## src/rtl/dcache_mem_responder.sv

```systemverilog
// Memory-side responder for the data cache load/write-through port.
// Turns single-cycle word requests into 128-bit line commands on a
// ready/valid backend and returns one response per request, with a
// one-entry skid register for a request that arrives while busy.
module dcache_mem_responder #(
    parameter int unsigned MEM_SCALE  = 27,
    parameter int unsigned LINE_SCALE = 4
) (
    input  logic                            clk,
    input  logic                            rst,
    input  logic                            req_oe,
    input  logic [MEM_SCALE-1:0]            req_addr,
    input  logic [31:0]                     req_wdata,
    input  logic [3:0]                      req_we,
    output logic [31:0]                     rsp_rdata,
    output logic                            rsp_valid,
    output logic                            rsp_written,
    output logic                            mem_cmd_valid,
    input  logic                            mem_cmd_ready,
    output logic                            mem_cmd_write,
    output logic [MEM_SCALE-LINE_SCALE-1:0] mem_cmd_addr,
    output logic [127:0]                    mem_wdata,
    output logic [15:0]                     mem_wmask,
    input  logic [127:0]                    mem_rdata,
    input  logic                            mem_rvalid,
    output logic                            err_overflow,
    output logic                            err_misalign,
    output logic                            err_stray,
    output logic [31:0]                     rd_cnt,
    output logic [31:0]                     wr_cnt
);

    typedef enum logic [1:0] {
        IDLE,
        ISSUE,
        WAIT_RD,
        RESP
    } state_t;

    state_t state, state_nxt;

    logic [MEM_SCALE-1:0] cur_addr;
    logic [31:0]          cur_wdata;
    logic [3:0]           cur_we;

    logic                 skid_valid;
    logic [MEM_SCALE-1:0] skid_addr;
    logic [31:0]          skid_wdata;
    logic [3:0]           skid_we;

    logic [1:0]  cur_b;
    logic [1:0]  cur_l;
    logic [7:0]  cur_m;
    logic        cur_write;
    logic        cur_mis;
    logic [31:0] cur_word;

    // Byte/word lane decode of the current request
    always_comb begin
        cur_b     = cur_addr[1:0];
        cur_l     = cur_addr[3:2];
        cur_m     = {4'b0000, cur_we} << cur_b;
        cur_write = |cur_we;
        cur_mis   = |cur_m[7:4];
        cur_word  = cur_wdata << {cur_b, 3'b000};
    end

    // State register
    always_ff @(posedge clk or posedge rst) begin
        if (rst) begin
            state <= IDLE;
        end else begin
            state <= state_nxt;
        end
    end

    // Next-state logic
    // A misaligned write spends its ISSUE cycle with the command suppressed,
    // so a response can never directly follow another response.
    always_comb begin
        state_nxt = state;
        case (state)
            IDLE: begin
                if (req_oe) begin
                    state_nxt = ISSUE;
                end
            end
            ISSUE: begin
                if (cur_mis) begin
                    state_nxt = RESP;
                end else if (mem_cmd_ready) begin
                    state_nxt = cur_write ? RESP : WAIT_RD;
                end
            end
            WAIT_RD: begin
                if (mem_rvalid) begin
                    state_nxt = RESP;
                end
            end
            RESP: begin
                state_nxt = (skid_valid || req_oe) ? ISSUE : IDLE;
            end
            default: state_nxt = IDLE;
        endcase
    end

    // Output decode: command fields come straight from the current request
    always_comb begin
        mem_cmd_valid = (state == ISSUE) && !cur_mis;
        mem_cmd_write = cur_write;
        mem_cmd_addr  = cur_addr[MEM_SCALE-1:LINE_SCALE];
        mem_wmask     = cur_mis ? '0 : ({12'h000, cur_m[3:0]} << {cur_l, 2'b00});
        mem_wdata     = {96'h0, cur_word} << {cur_l, 5'b00000};
        rsp_valid     = (state == RESP) && !cur_write;
        rsp_written   = (state == RESP) && cur_write;
    end

    // Current-request and skid registers
    // A request arriving in RESP with the skid empty is loaded straight into
    // the current-request register: same order and timing as a skid hop.
    always_ff @(posedge clk or posedge rst) begin
        if (rst) begin
            cur_addr   <= '0;
            cur_wdata  <= '0;
            cur_we     <= '0;
            skid_valid <= 1'b0;
            skid_addr  <= '0;
            skid_wdata <= '0;
            skid_we    <= '0;
        end else begin
            case (state)
                IDLE: begin
                    if (req_oe) begin
                        cur_addr  <= req_addr;
                        cur_wdata <= req_wdata;
                        cur_we    <= req_we;
                    end
                end
                RESP: begin
                    if (skid_valid) begin
                        cur_addr   <= skid_addr;
                        cur_wdata  <= skid_wdata;
                        cur_we     <= skid_we;
                        skid_valid <= 1'b0;
                    end else if (req_oe) begin
                        cur_addr  <= req_addr;
                        cur_wdata <= req_wdata;
                        cur_we    <= req_we;
                    end
                end
                default: begin
                    if (req_oe && !skid_valid) begin
                        skid_addr  <= req_addr;
                        skid_wdata <= req_wdata;
                        skid_we    <= req_we;
                        skid_valid <= 1'b1;
                    end
                end
            endcase
        end
    end

    // Read data capture, sticky error flags and completion counters
    always_ff @(posedge clk or posedge rst) begin
        if (rst) begin
            rsp_rdata    <= '0;
            err_overflow <= 1'b0;
            err_misalign <= 1'b0;
            err_stray    <= 1'b0;
            rd_cnt       <= '0;
            wr_cnt       <= '0;
        end else begin
            if (req_oe && (state != IDLE) && skid_valid) begin
                err_overflow <= 1'b1;
            end
            if ((state == ISSUE) && cur_mis) begin
                err_misalign <= 1'b1;
            end
            if (mem_rvalid) begin
                if (state == WAIT_RD) begin
                    rsp_rdata <= mem_rdata[{cur_l, 5'b00000} +: 32];
                end else begin
                    err_stray <= 1'b1;
                end
            end
            if (state == RESP) begin
                if (!cur_write) begin
                    rd_cnt <= rd_cnt + 32'd1;
                end else if (!cur_mis) begin
                    wr_cnt <= wr_cnt + 32'd1;
                end
            end
        end
    end

endmodule

```

## config.mk

```make
export PLATFORM = asap7
export DESIGN_NAME = dcache_mem_responder
export DESIGN_NICKNAME = d
export VERILOG_FILES = /design/src/rtl/dcache_mem_responder.sv
export SDC_FILE = /design/constraint.sdc
export NUM_CORES = 1
export LEC_CHECK = 0
export CAP_MARGIN = 20
export CORE_UTILIZATION = 45
export CORNER = BC
export CTS_BUF_LIST = BUFx4_ASAP7_75t_R BUFx8_ASAP7_75t_R
export DETAILED_ROUTE_END_ITERATION = 8
export DONT_BUFFER_PORTS = 1
export PLACE_DENSITY_LB_ADDON = 0.05
export SYNTH_ARGS = -nofsm -noshare
export SYNTH_HDL_FRONTEND = slang
export SYNTH_SLANG_ARGS = --single-unit
```

## constraint.sdc

```tcl
# times in ps, capacitances in fF
create_clock -name clk -period 690 [get_ports clk]
set_clock_uncertainty 20 [all_clocks]
set_input_delay 138 -clock clk [delete_from_list [all_inputs] [get_ports clk]]
set_output_delay 138 -clock clk [all_outputs]
set_load 0.5 [all_outputs]
```

=== Word level (Yosys, flattened, before mapping) ===
Index checks and enable logic that the tools add are counted.

* Input bits: 196
* RAM bits: 0
* Memory bits (read-only): 0
* Output and inout bits: 270
* Bits in registers: 228
* Bits in latches: 0
* Memories kept: 0

* Reduce and logical (&&, ||, !) cells: 25
* Shift-type cells: 5
* Equality and inequality tests: 6
* Multiplexer cells: 19
* Multipliers: 0
* Order comparisons: 0
* Divide/modulo/power cells: 0
* Bitwise operators: 5
* $add $sub $neg: 2

{| class="wikitable"
|+ Operators by type and width
! cell !! count
|-
| variable part select 128 x 8 -> 32 bit || 1
|-
| left shift 32 x 7 -> 128 bit || 1
|-
| adder 32 x 1 -> 32 bit, second input constant || 2
|-
| 2-to-1 mux 32 bit || 2
|-
| one-hot mux 32 bit (2 select lines) || 1
|-
| 2-to-1 mux 27 bit || 2
|-
| one-hot mux 27 bit (2 select lines) || 1
|-
| left shift 32 x 5 -> 32 bit || 1
|-
| 2-to-1 mux 16 bit || 1
|-
| left shift 4 x 4 -> 16 bit || 1
|-
| AND reduction 2 bit || 5
|-
| 2-to-1 mux 2 bit || 4
|-
| 2-to-1 mux 4 bit || 2
|-
| one-hot mux 2 bit (4 select lines) || 1
|-
| one-hot mux 4 bit (2 select lines) || 1
|-
| OR reduction 4 bit || 2
|-
| left shift 4 x 2 -> 8 bit || 1
|-
| logical AND 1 bit || 7
|-
| AND reduction 3 bit || 2
|-
| nonzero test 2 bit || 3
|-
| inverter 1 bit || 5
|-
| == test 2 bit, second input constant || 2
|-
| inequality test 2 bit, second input constant || 2
|-
| logical NOT 1 bit || 3
|-
| 7 further kinds || 9
|}

=== Logic depth before layout (Yosys ltp) ===
Gate-level depths: netlist (run 1).

* Depth in word-level cells: 5
* Gate-level depth with buffers: 8
* Gate-level depth less buffers: 5

=== Least setup slack after synthesis (run 1) ===
OpenSTA, ideal clock, no wires.

* Path type: register -> output
* Start point: register cur_addr[0]
* End point: output mem_wmask[13]
* Arrival time: 173.0 ps
* Data required time: 532.0 ps
* Cell stages (with the launch flop): 8
* Slack: 359.0 ps
* Cell sequence: DFFASRHQNx1 > BUFx3 > AND2x4 > OAI22x1 > BUFx2 > INVx1 > AND3x1 > AND2x2

* Cells in the longest elaborated chain, start to end: 3
* Elaborated cells on any way between the ends: 4
* Classes of those cells: shift: 2; mux: 1; reduce/logical: 1

{| class="wikitable"
|+ RTL lines
! what !! RTL line !! text
|-
| from (decl) || 42 || <nowiki>logic [MEM_SCALE-1:0] cur_addr;</nowiki>
|-
| from (signal assigned) || 134 || <nowiki>cur_addr <= req_addr;</nowiki>
|-
| from (signal assigned) || 141 || <nowiki>cur_addr <= skid_addr;</nowiki>
|-
| from (signal assigned) || 146 || <nowiki>cur_addr <= req_addr;</nowiki>
|-
| left shift 4 x 2 -> 8 bit (*) || 62 || <nowiki>cur_m = {4'b0000, cur_we} << cur_b;</nowiki>
|-
| left shift 4 x 4 -> 16 bit or OR reduction 4 bit (tied branches) || 112, 64 ||
|-
| 2-to-1 mux 16 bit (*) || 112 || <nowiki>mem_wmask = cur_mis ? '0 : ({12'h000, cur_m[3:0]} << {cur_l, 2'b00});</nowiki>
|-
| to (decl) || 23 || <nowiki>output logic [15:0] mem_wmask,</nowiki>
|}

Every way passes the cells marked *; elsewhere a longest branch is shown, timed or not.

=== Worst setup path in the final report (run 1) ===
* Start point: register cur_addr[3]
* End point: output mem_wdata[80]

* Cells in the longest elaborated chain, start to end: 1

{| class="wikitable"
|+ RTL lines
! what !! RTL line !! text
|-
| left shift 32 x 7 -> 128 bit || 113 || <nowiki>mem_wdata = {96'h0, cur_word} << {cur_l, 5'b00000};</nowiki>
|-
| to (decl) || 22 || <nowiki>output logic [127:0] mem_wdata,</nowiki>
|}

Every way passes these cells.

==> results of run 1 <==
worst max path at each step:
stage / start / endpoint / slack (ps) / cells after the start
after global routing: cur_addr[3] / mem_wdata[92] / 118 / 3
after floorplan: rst / cur_addr[0] / 99 / 1
after detailed placement: cur_addr[3] / mem_wdata[92] / 215 / 3
after global placement: cur_addr[3] / mem_wdata[92] / 221 / 3
after CTS: cur_addr[3] / mem_wdata[92] / 133 / 3
final: cur_addr[3] / mem_wdata[80] / 133 / 3
power breakdown:
group	leakage (uW)	switching [uW]	internal, uW	total, uW
sequential	0.0265	146	740	885
combinational	0.0749	741	697	1440
clock	0.00644	187	270	457
cell families after synthesis:
family / synth area share [%]
XOR/XNOR: 4.67
flip-flops: 42.8
AND/OR/NAND/NOR: 24.3
other: 0.0216
buffers and inverters: 10.2
AO/OA/AOI/OAI: 18.1
worst max-delay path: cells and delay by family (launching register included):
| family | cells | cell delay [ps] |
|---|---|---|
| flip-flops | 1 | 102 |
| buffers and inverters | 1 | 101 |
| AND/OR/NAND/NOR | 2 | 98 |
cells in the final DEF (no fill, tap or decap), types with 2 or more instances in the layout:
| cell type | count |
|---|---|
| INVx1 | 251 |
| DFFASRHQNx1 | 228 |
| TIEHIx1 | 228 |
| NAND2x1 | 159 |
| OA21x2 | 145 |
| AND3x1 | 121 |
| OA211x2 | 88 |
| AND2x2 | 86 |
| OR3x1 | 59 |
| NOR2x1 | 56 |
| XNOR2x2 | 49 |
| OAI21x1 | 38 |
| BUFx8 | 35 |
| OR4x1 | 25 |
| AO21x1 | 24 |
| OA222x2 | 17 |
| OR5x1 | 14 |
| BUFx4 | 11 |
| AOI21x1 | 10 |
| OR2x2 | 9 |
| XNOR2x1 | 9 |
| BUFx3 | 7 |
| AND4x1 | 4 |
| OR4x2 | 4 |
| INVx2 | 4 |
| OR3x4 | 3 |
| BUFx6f | 3 |
| OR3x2 | 2 |
metal layers:
metal / GRT usage [%] / wire length, um
M2: 26.3 / 1950
M3: 19.9 / 2200
M4: 6.86 / 886
M5: 5.04 / 419
M6: 0 / 0
M7: 0 / 0
metrics by stage:
step / setup WS, ps / total power [uW] / utilization [%]
6_report: 133 / 2780 / 48.4
5_1_grt: 118 / 2870 / 48.4
4_1_cts: 133 / 2760 / 48.4
3_5_place_dp: 215 / 2310 / 46.7
3_3_place_gp: 221 / 2300 / 46.7
2_1_floorplan: 99.2 / 2180 / -
registers in the layout, indices dropped and copies added (netlist names), 2 cells and up:
| signal | flops |
|---|---|
| cur_wdata | 32 |
| wr_cnt | 32 |
| rsp_rdata | 32 |
| skid_we | 4 |
| cur_we | 4 |
| cur_addr | 27 |
| skid_addr | 27 |
| skid_wdata | 32 |
| state | 2 |
| rd_cnt | 32 |
layout make-up:
cell class,count,area (sq um)
fill,2392,230
multi-input combinational,933,95.1
sequential,228,86.4
inverter,252,11.1
tie,228,9.97
clock buffer,46,7.25
tap,156,4.55
timing repair buffer,10,1.05
clock inverter,6,0.423
==> qor.yml, run 1 <==
synth_top_cell_by_area: "DFFASRHQNx1"
synth_area_per_cell_sq_um: 0.131
setup-tns-final_ps: 0
r2r_cells: 5
clkTransAtPathRegs_ps: 12
max-cap-violations: 0
track_usage_pct: 11.6
min_path_cells: 1
firstDrtPassIters: 4
final_cells: 1859
htreeDepth: 1
viasPerCell: 7.70
cts_tree: "built"
grt_pass1_wl_mm: 7.81
hp-start: "err_overflow"
num_io_pins: 466
wl_mm: 5.46
setup_viol: 0
worst_setup_path_start_kind: "register"
cp_slowest_cell: "DFFASRHQNx1"
fmax_ghz: 1.80
yosys-top-cells-area: "DFFASRHQNx1, OA21x2, NAND2x1"
final_net_count: 1877
port-buffer-count: 0
cpPeakStageDelay_ps: 102
cts_setup_buffers: 0
die_w_um: 23.2
timing.rr.end: "wr_cnt[13]"
yosysTopAreaCellShare_pct: 42.8
violations: "slew limit"
tightest_slew_ps: 438
num_rows: 78
hold_class: "register to register"
placed_cell_area_sq_um: 208
drt-initial-drc-count: 403
ant_nets: 0
start_util_pct: 45.3
clockBufferDepth: 3
synth_commonest_cells: "INVx1, DFFASRHQNx1, NAND2x1, OA21x2, BUFx2"
hold_violations: 0
r2r_start: "cur_addr[1]"
antenna_cells: 0
die_y_um: 23.2
period_share_pct: 80.7
wire_per_inst_um: 2.94
root_buffer: "BUFx4"
vias: 14300
cts_inserted_buffers: 28
powerDensity_nw_per_um2: 12900
synth_area_sq_um: 202
final_area_sq_um: 216
path_class: "register to output port"
vdd_drop_max_mv: 3.38
overflow: 0
crit_path_end_kind: "output port"
cp_cell_sequence: "INVx1, AND2x2, AND2x2"
cp.arrival_ps: 399
placedCellCount: 1807
yosysMostFrequentCell: "INVx1"
ctsHoldBuffers: 0
yosysWarnings: 1
clock_sinks: 228
gp_congestion: 0.572
cts-resized-gates: 0
hold_end: "err_overflow"
grt_max_degree: 133
drive_above_1_share_pct: 27.7
slew_headroom_pct: -36.9
synth_cells: 1544
grt_pass1_vias: 12600
ys.flop_type: "DFFASRHQNx1"
cp_max_fo: 36
slew_viol_final: 89
insertion_delay_ps: 78
synth.distinct_cells: 33
yosysSeqAreaShare_pct: 42.8
area_growth_pct: 6.79
cp_common_cell: "AND2x2"
async_reset_ff_share_pct: 100
power_leakage_uw: 0.108
drc: 0
die-area_sq_um: 538
core_area_sq_um: 446
dp_hpwl_mm: 4.04
rrSetupSlack_ps: 341
synth_seq_cells: 228
holdWs_ps: 17.7
outcome: "finished, violations left"
post-route-min-period_ps: 557
rsz0062_at_grt: "false"
crit_required_ps: 532
Power figures use the tool's default switching activity.
==> run 2, diff against run 1 <==
==> constraint.sdc (replaced) <==
# times in ps, capacitances in fF
create_clock -name clk -period 540 [get_ports clk]
set_clock_uncertainty 20 [all_clocks]
set_input_delay 108 -clock clk [delete_from_list [all_inputs] [get_ports clk]]
set_output_delay 108 -clock clk [all_outputs]
set_load 0.5 [all_outputs]
==> qor.yml, run 2 (synthesis gave the netlist of run 1 again) <==
dp_hpwl_mm: 4.06  # +0.55%
fmax_ghz: 1.99
mostFrequentLayoutCells: "INVx1, DFFASRHQNx1, TIEHIx1, NAND2x1, OA21x2"
outcome: "completed"
wl_m4_um: 852  # -3.8%
cp_max_fo: 131  # +260%
core_area_sq_um: 446  # unchanged
antenna_cells: 0  # unchanged
powerDensity_nw_per_um2: 16400  # +28%
num_rows: 78  # unchanged
final_net_count: 1881  # +0.21%
drt-initial-drc-count: 399  # -0.99%
setup-tns-final_ps: 0  # unchanged
hold_violations: 0  # unchanged
m3_length_mm: 2.25  # +2.2%
die-area_sq_um: 538  # unchanged
worst_setup_path_start_kind: "register"
post-route-min-period_ps: 503
post-route-util_pct: 48.6  # +0.20 points
die_w_um: 23.2  # unchanged
period_share_pct: 93.1
cts_setup_buffers: 0  # unchanged
slew_headroom_pct: 2.18  # +39 points
ant_nets: 0  # unchanged
viasPerCell: 7.73  # +0.43%
holdWs_ps: 12.7  # -5.00 ps
overflow: 0  # unchanged
max-cap-violations: 0  # unchanged
insertion_delay_ps: 76  # -2 ps
power_leakage_uw: 0.109  # +1.0%
track_usage_pct: 11.7  # +0.13 points
rsz0062_at_grt: "false"
setup_viol: 0  # unchanged
wl_mm: 5.50  # +0.82%
hold_class: "input port to register"
grt_pass1_wl_mm: 7.88  # +0.92%
crit_required_ps: 412  # -120 ps
crit_path_end_kind: "output port"
start_util_pct: 45.3  # unchanged
cts_tree: "built"
num_io_pins: 466  # unchanged
vias: 14400  # +0.59%
drc: 0  # unchanged
port-buffer-count: 0  # unchanged
root_buffer: "BUFx4"
cts_inserted_buffers: 27  # -3.6%
clock_sinks: 228  # unchanged
vdd_drop_max_mv: 6.08  # +80%
path_class: "register to output port"
wire_per_inst_um: 2.96  # +0.66%
grt_pass1_vias: 12600  # -0.13%
drive_above_1_share_pct: 27.8  # +0.13 points
htreeDepth: 1  # unchanged
firstDrtPassIters: 4  # unchanged
final_common_cell: "INVx1"
ctsHoldBuffers: 0  # unchanged
tightest_slew_ps: 313  # -125 ps
cp.arrival_ps: 375  # -24 ps
grt_max_degree: 132  # -0.75%
wl_m2_mm: 1.96  # +0.36%
slew_viol_final: 0  # -100%
area_growth_pct: 7.23
clockBufferDepth: 3  # unchanged
clkTransAtPathRegs_ps: 12  # about the same
die_y_um: 23.2  # unchanged
cts-resized-gates: 0  # unchanged
gp_congestion: 0.575  # +0.66%
## run 2: changes by cell type in the layout (fill, tap and decap cells not counted)
cell,before,now
INVx2,4,0
BUFx8,35,38
BUFx6f,3,7
BUFx3,7,8
INVx4,1,0
## run 2: power breakdown
part / internal [uW] / total (uW) / leakage [uW] / switching [uW]
logic: 874 / 1840 / 0.0758 / 967
registers: 946 / 1120 / 0.0265 / 176
clock network: 365 / 597 / 0.00667 / 232
total: 2190 / 3560 / 0.109 / 1380
## run 2: path summary, 6_finish.rpt
| kind | slack [ps] | from | cells after the start | endpoint |
|---|---|---|---|---|
| min in group asynchronous | 15 | rst | 1 | rsp_rdata[31] |
| setup / recovery | 37 | cur_addr[2] | 3 | mem_wdata[16] |
| hold / removal | 13 | mem_rvalid | 1 | err_stray |
| setup reg to reg | 224 | cur_addr[1] | 5 | wr_cnt[13] |
| hold reg to reg | 18 | err_overflow | 1 | err_overflow |
| max in group asynchronous | 321 | rst | 2 | cur_wdata[21] |
## run 2: layer usage
metal | GRT usage (%) | share of wire [%] | vias up
M2 | 26.6 | 36 | 7949
M1 | - | - | 5080
M6 | 0 | 0 | 0
M3 | 20.4 | 41 | 1088
M4 | 6.46 | 15 | 281
M5 | 5.24 | 8.0 | 4
M7 | 0 | 0 | -
## run 2: critical path, cell delays in order (launching register included)
cell         delay (ps)
DFFASRHQNx1          47
BUFx6f               31
AND2x2               87
AND2x2               33
## run 2: final cells by class
| type | instances | area, sq um |
|---|---|---|
| clock buffer | 49 | 7.77 |
| clock inverter | 1 | 0.0729 |
| fill | 2384 | 229 |
| inverter | 252 | 11.1 |
| multi-input combinational | 933 | 95.1 |
| sequential | 228 | 86.4 |
| tap | 156 | 4.55 |
| tie | 228 | 9.97 |
| timing repair buffer | 15 | 1.72 |
## run 2: through the flow
step / instance area, sq um / setup slack (ps) / cells / power (uW)
after floorplan: 212 / 200 / 1771 / 2780
after global placement: 209 / 159 / 1812 / 2940
after detailed placement: 209 / 154 / 1812 / 2950
after CTS: 217 / 72.7 / 1862 / 3550
after global routing: 217 / 57.1 / 1862 / 3680
final: 217 / 37.3 / 1862 / 3560
==> run 3, diff against run 2 <==
--- a/config.mk
+++ b/config.mk
@@ -11,7 +11,7 @@
 export CTS_BUF_LIST = BUFx4_ASAP7_75t_R BUFx8_ASAP7_75t_R
 export DETAILED_ROUTE_END_ITERATION = 8
 export DONT_BUFFER_PORTS = 1
-export PLACE_DENSITY_LB_ADDON = 0.05
+export PLACE_DENSITY = 0.69
 export SYNTH_ARGS = -nofsm -noshare
 export SYNTH_HDL_FRONTEND = slang
 export SYNTH_SLANG_ARGS = --single-unit
==> qor.yml, run 3 (synthesis gave the netlist of run 1 again) <==
start_util_pct: 45.3  # unchanged
placedCellCount: 1813  # +0.055%
crit_buf_inv: 2  # +1
num_io_pins: 466  # unchanged
clock_sinks: 228  # unchanged
cp_cell_sequence: "BUFx3, OA21x2, OAI22x1, INVx1, AND2x2, AND2x2"
wire_per_inst_um: 2.68  # -9.4%
vdd_drop_max_mv: 6.91  # +14%
grt_max_degree: 132  # unchanged
rrSetupSlack_ps: 203  # -21 ps
post-place-ws_ps: 153  # -1.33 ps
root_buffer: "BUFx4"
final_cells: 1865  # +0.16%
port-buffer-count: 0  # unchanged
antenna_cells: 0  # unchanged
setup_viol: 0  # unchanged
max-cap-violations: 0  # unchanged
drt-initial-drc-count: 317  # -21%
r2r_cells: 4  # -1
p_sw_share_pct: 38.1  # -0.49 points
tightest_slew_ps: 335  # +22.4 ps
setup-tns-final_ps: 0  # unchanged
wl_mm: 4.99  # -9.2%
cp_top_family: "buffers and inverters"
mostFrequentLayoutCells: "INVx1, DFFASRHQNx1, TIEHIx1, NAND2x1, OA21x2"
post-route-util_pct: 48.5  # -0.075 points
worst_setup_path_start_kind: "register"
die_w_um: 23.2  # unchanged
crit_path_end_kind: "output port"
slew_headroom_pct: -4.84  # -7.0 points
pwr-share-clk_pct: 16.5  # -0.3 points
viasPerCell: 7.66  # -0.99%
hold_class: "input port to async pin"
final_common_cell: "INVx1"
core_area_sq_um: 446  # unchanged
fmax_ghz: 2.15  # +8.2%
cts_tree: "built"
period_share_pct: 86.0  # -7.1 points
cts-resized-gates: 0  # unchanged
timing.rr.end: "cur_addr[11]"
slew_viol_final: 29  # +29
drive_above_1_share_pct: 27.9  # +0.13 points
final_net_count: 1883  # +0.11%
vias: 14300  # -0.83%
num_rows: 78  # unchanged
p_sw_uw: 1340  # -2.8%
track_usage_pct: 10.7  # -1.1 points
htreeDepth: 1  # unchanged
grt_pass1_vias: 12800  # +1.2%
fin_ws_ps: 75.4  # +38.1 ps
p_total_uw: 3510  # -1.5%
power_leakage_uw: 0.108  # -0.54%
register_area_sq_um: 86.4  # unchanged
overflow: 0  # unchanged
cp_max_fo: 34  # -74%
cp_slowest_cell: "DFFASRHQNx1"
powerDensity_nw_per_um2: 16200  # -1.4%
r2r_start: "state[1]"
firstDrtPassIters: 4  # unchanged
dp_hpwl_mm: 3.72  # -8.6%
area_growth_pct: 7.06
ctsHoldBuffers: 0  # unchanged
post-route-min-period_ps: 465  # -38.1 ps
clockBufferDepth: 3  # unchanged
drc: 0  # unchanged
gp_congestion: 0.571  # -0.68%
p_seq_share_pct: 31.6  # about the same
grt_pass1_wl_mm: 7.38  # -6.4%
die_y_um: 23.2  # unchanged
rsz0062_at_grt: "false"
cts_setup_buffers: 0  # unchanged
clkTransAtPathRegs_ps: 12  # about the same
ant_nets: 0  # unchanged
die-area_sq_um: 538  # unchanged
internal-power_uw: 2170  # -0.76%
path_class: "register to output port"
p_comb_share_pct: 51.9  # +0.2 points
violations: "slew limit"
cts_inserted_buffers: 28  # +3.7%
fill_cells: 2211  # -7.3%
insertion_delay_ps: 75  # about the same
cp_common_cell: "AND2x2"
cpPeakStageDelay_ps: 72  # -14 ps
cp.arrival_ps: 337  # -38 ps
crit_required_ps: 412  # about the same
multi_input_area_sq_um: 95.2  # about the same
hold_violations: 0  # unchanged
outcome: "finished, violations left"
[run 3: cell types whose count changed in the layout (fill, tap and decap cells not counted), moves of 2 or more]
cell	change
INVx2	+3
BUFx6f	-4
BUFx8	-3
INVx3	+2
BUFx3	+5
[run 3: how the worst max path moves through the flow]
| stage | slack [ps] | end | depth (start not counted) | from |
|---|---|---|---|---|
| floorplan | 200 | cur_addr[0] | 1 | rst |
| CTS | 70 | mem_wmask[15] | 6 | cur_addr[0] |
| finish | 75 | mem_wmask[7] | 6 | cur_addr[0] |
| detailed placement | 153 | mem_wmask[15] | 6 | cur_addr[0] |
| global placement | 158 | mem_wmask[7] | 6 | cur_addr[0] |
| global route | 57 | mem_wmask[15] | 6 | cur_addr[0] |
[run 3: cell type report]
type	instances	share of cell area (%)
clock buffers	46	3.35
multi-input cells	933	44.0
well taps	156	2.10
repair buffers	16	0.728
clock inverters	6	0.182
tie cells	228	4.61
flip-flops and latches	228	39.9
inverters	252	5.11
[run 3: power by group through the flow]
stage | combinational [uW] | sequential [uW] | clock (uW)
finish | 1820 | 1110 | 577
global route | 1900 | 1120 | 610
CTS | 1800 | 1110 | 586
detailed placement | 1790 | 1120 | 0
global placement | 1780 | 1120 | 0
floorplan | 1690 | 1090 | 0
[run 3: per-layer routing]
| metal | share of wire, % | wire [um] | GRT usage (%) | vias up |
|---|---|---|---|---|
| M1 | - | - | - | 5084 |
| M2 | 33 | 1670 | 23.5 | 7795 |
| M3 | 44 | 2190 | 20.1 | 1157 |
| M4 | 17 | 854 | 6.20 | 246 |
| M5 | 5.6 | 281 | 3.20 | 0 |
| M6 | 0 | 0 | 0 | 0 |
| M7 | 0 | 0 | 0 | - |
[run 3: through the flow]
stage	hold WS [ps]	instance area, sq um
after floorplan	15.9	212
after global placement	17.5	209
after detailed placement	18.1	209
after CTS	10.0	216
after global routing	6.36	216
final	10.3	216
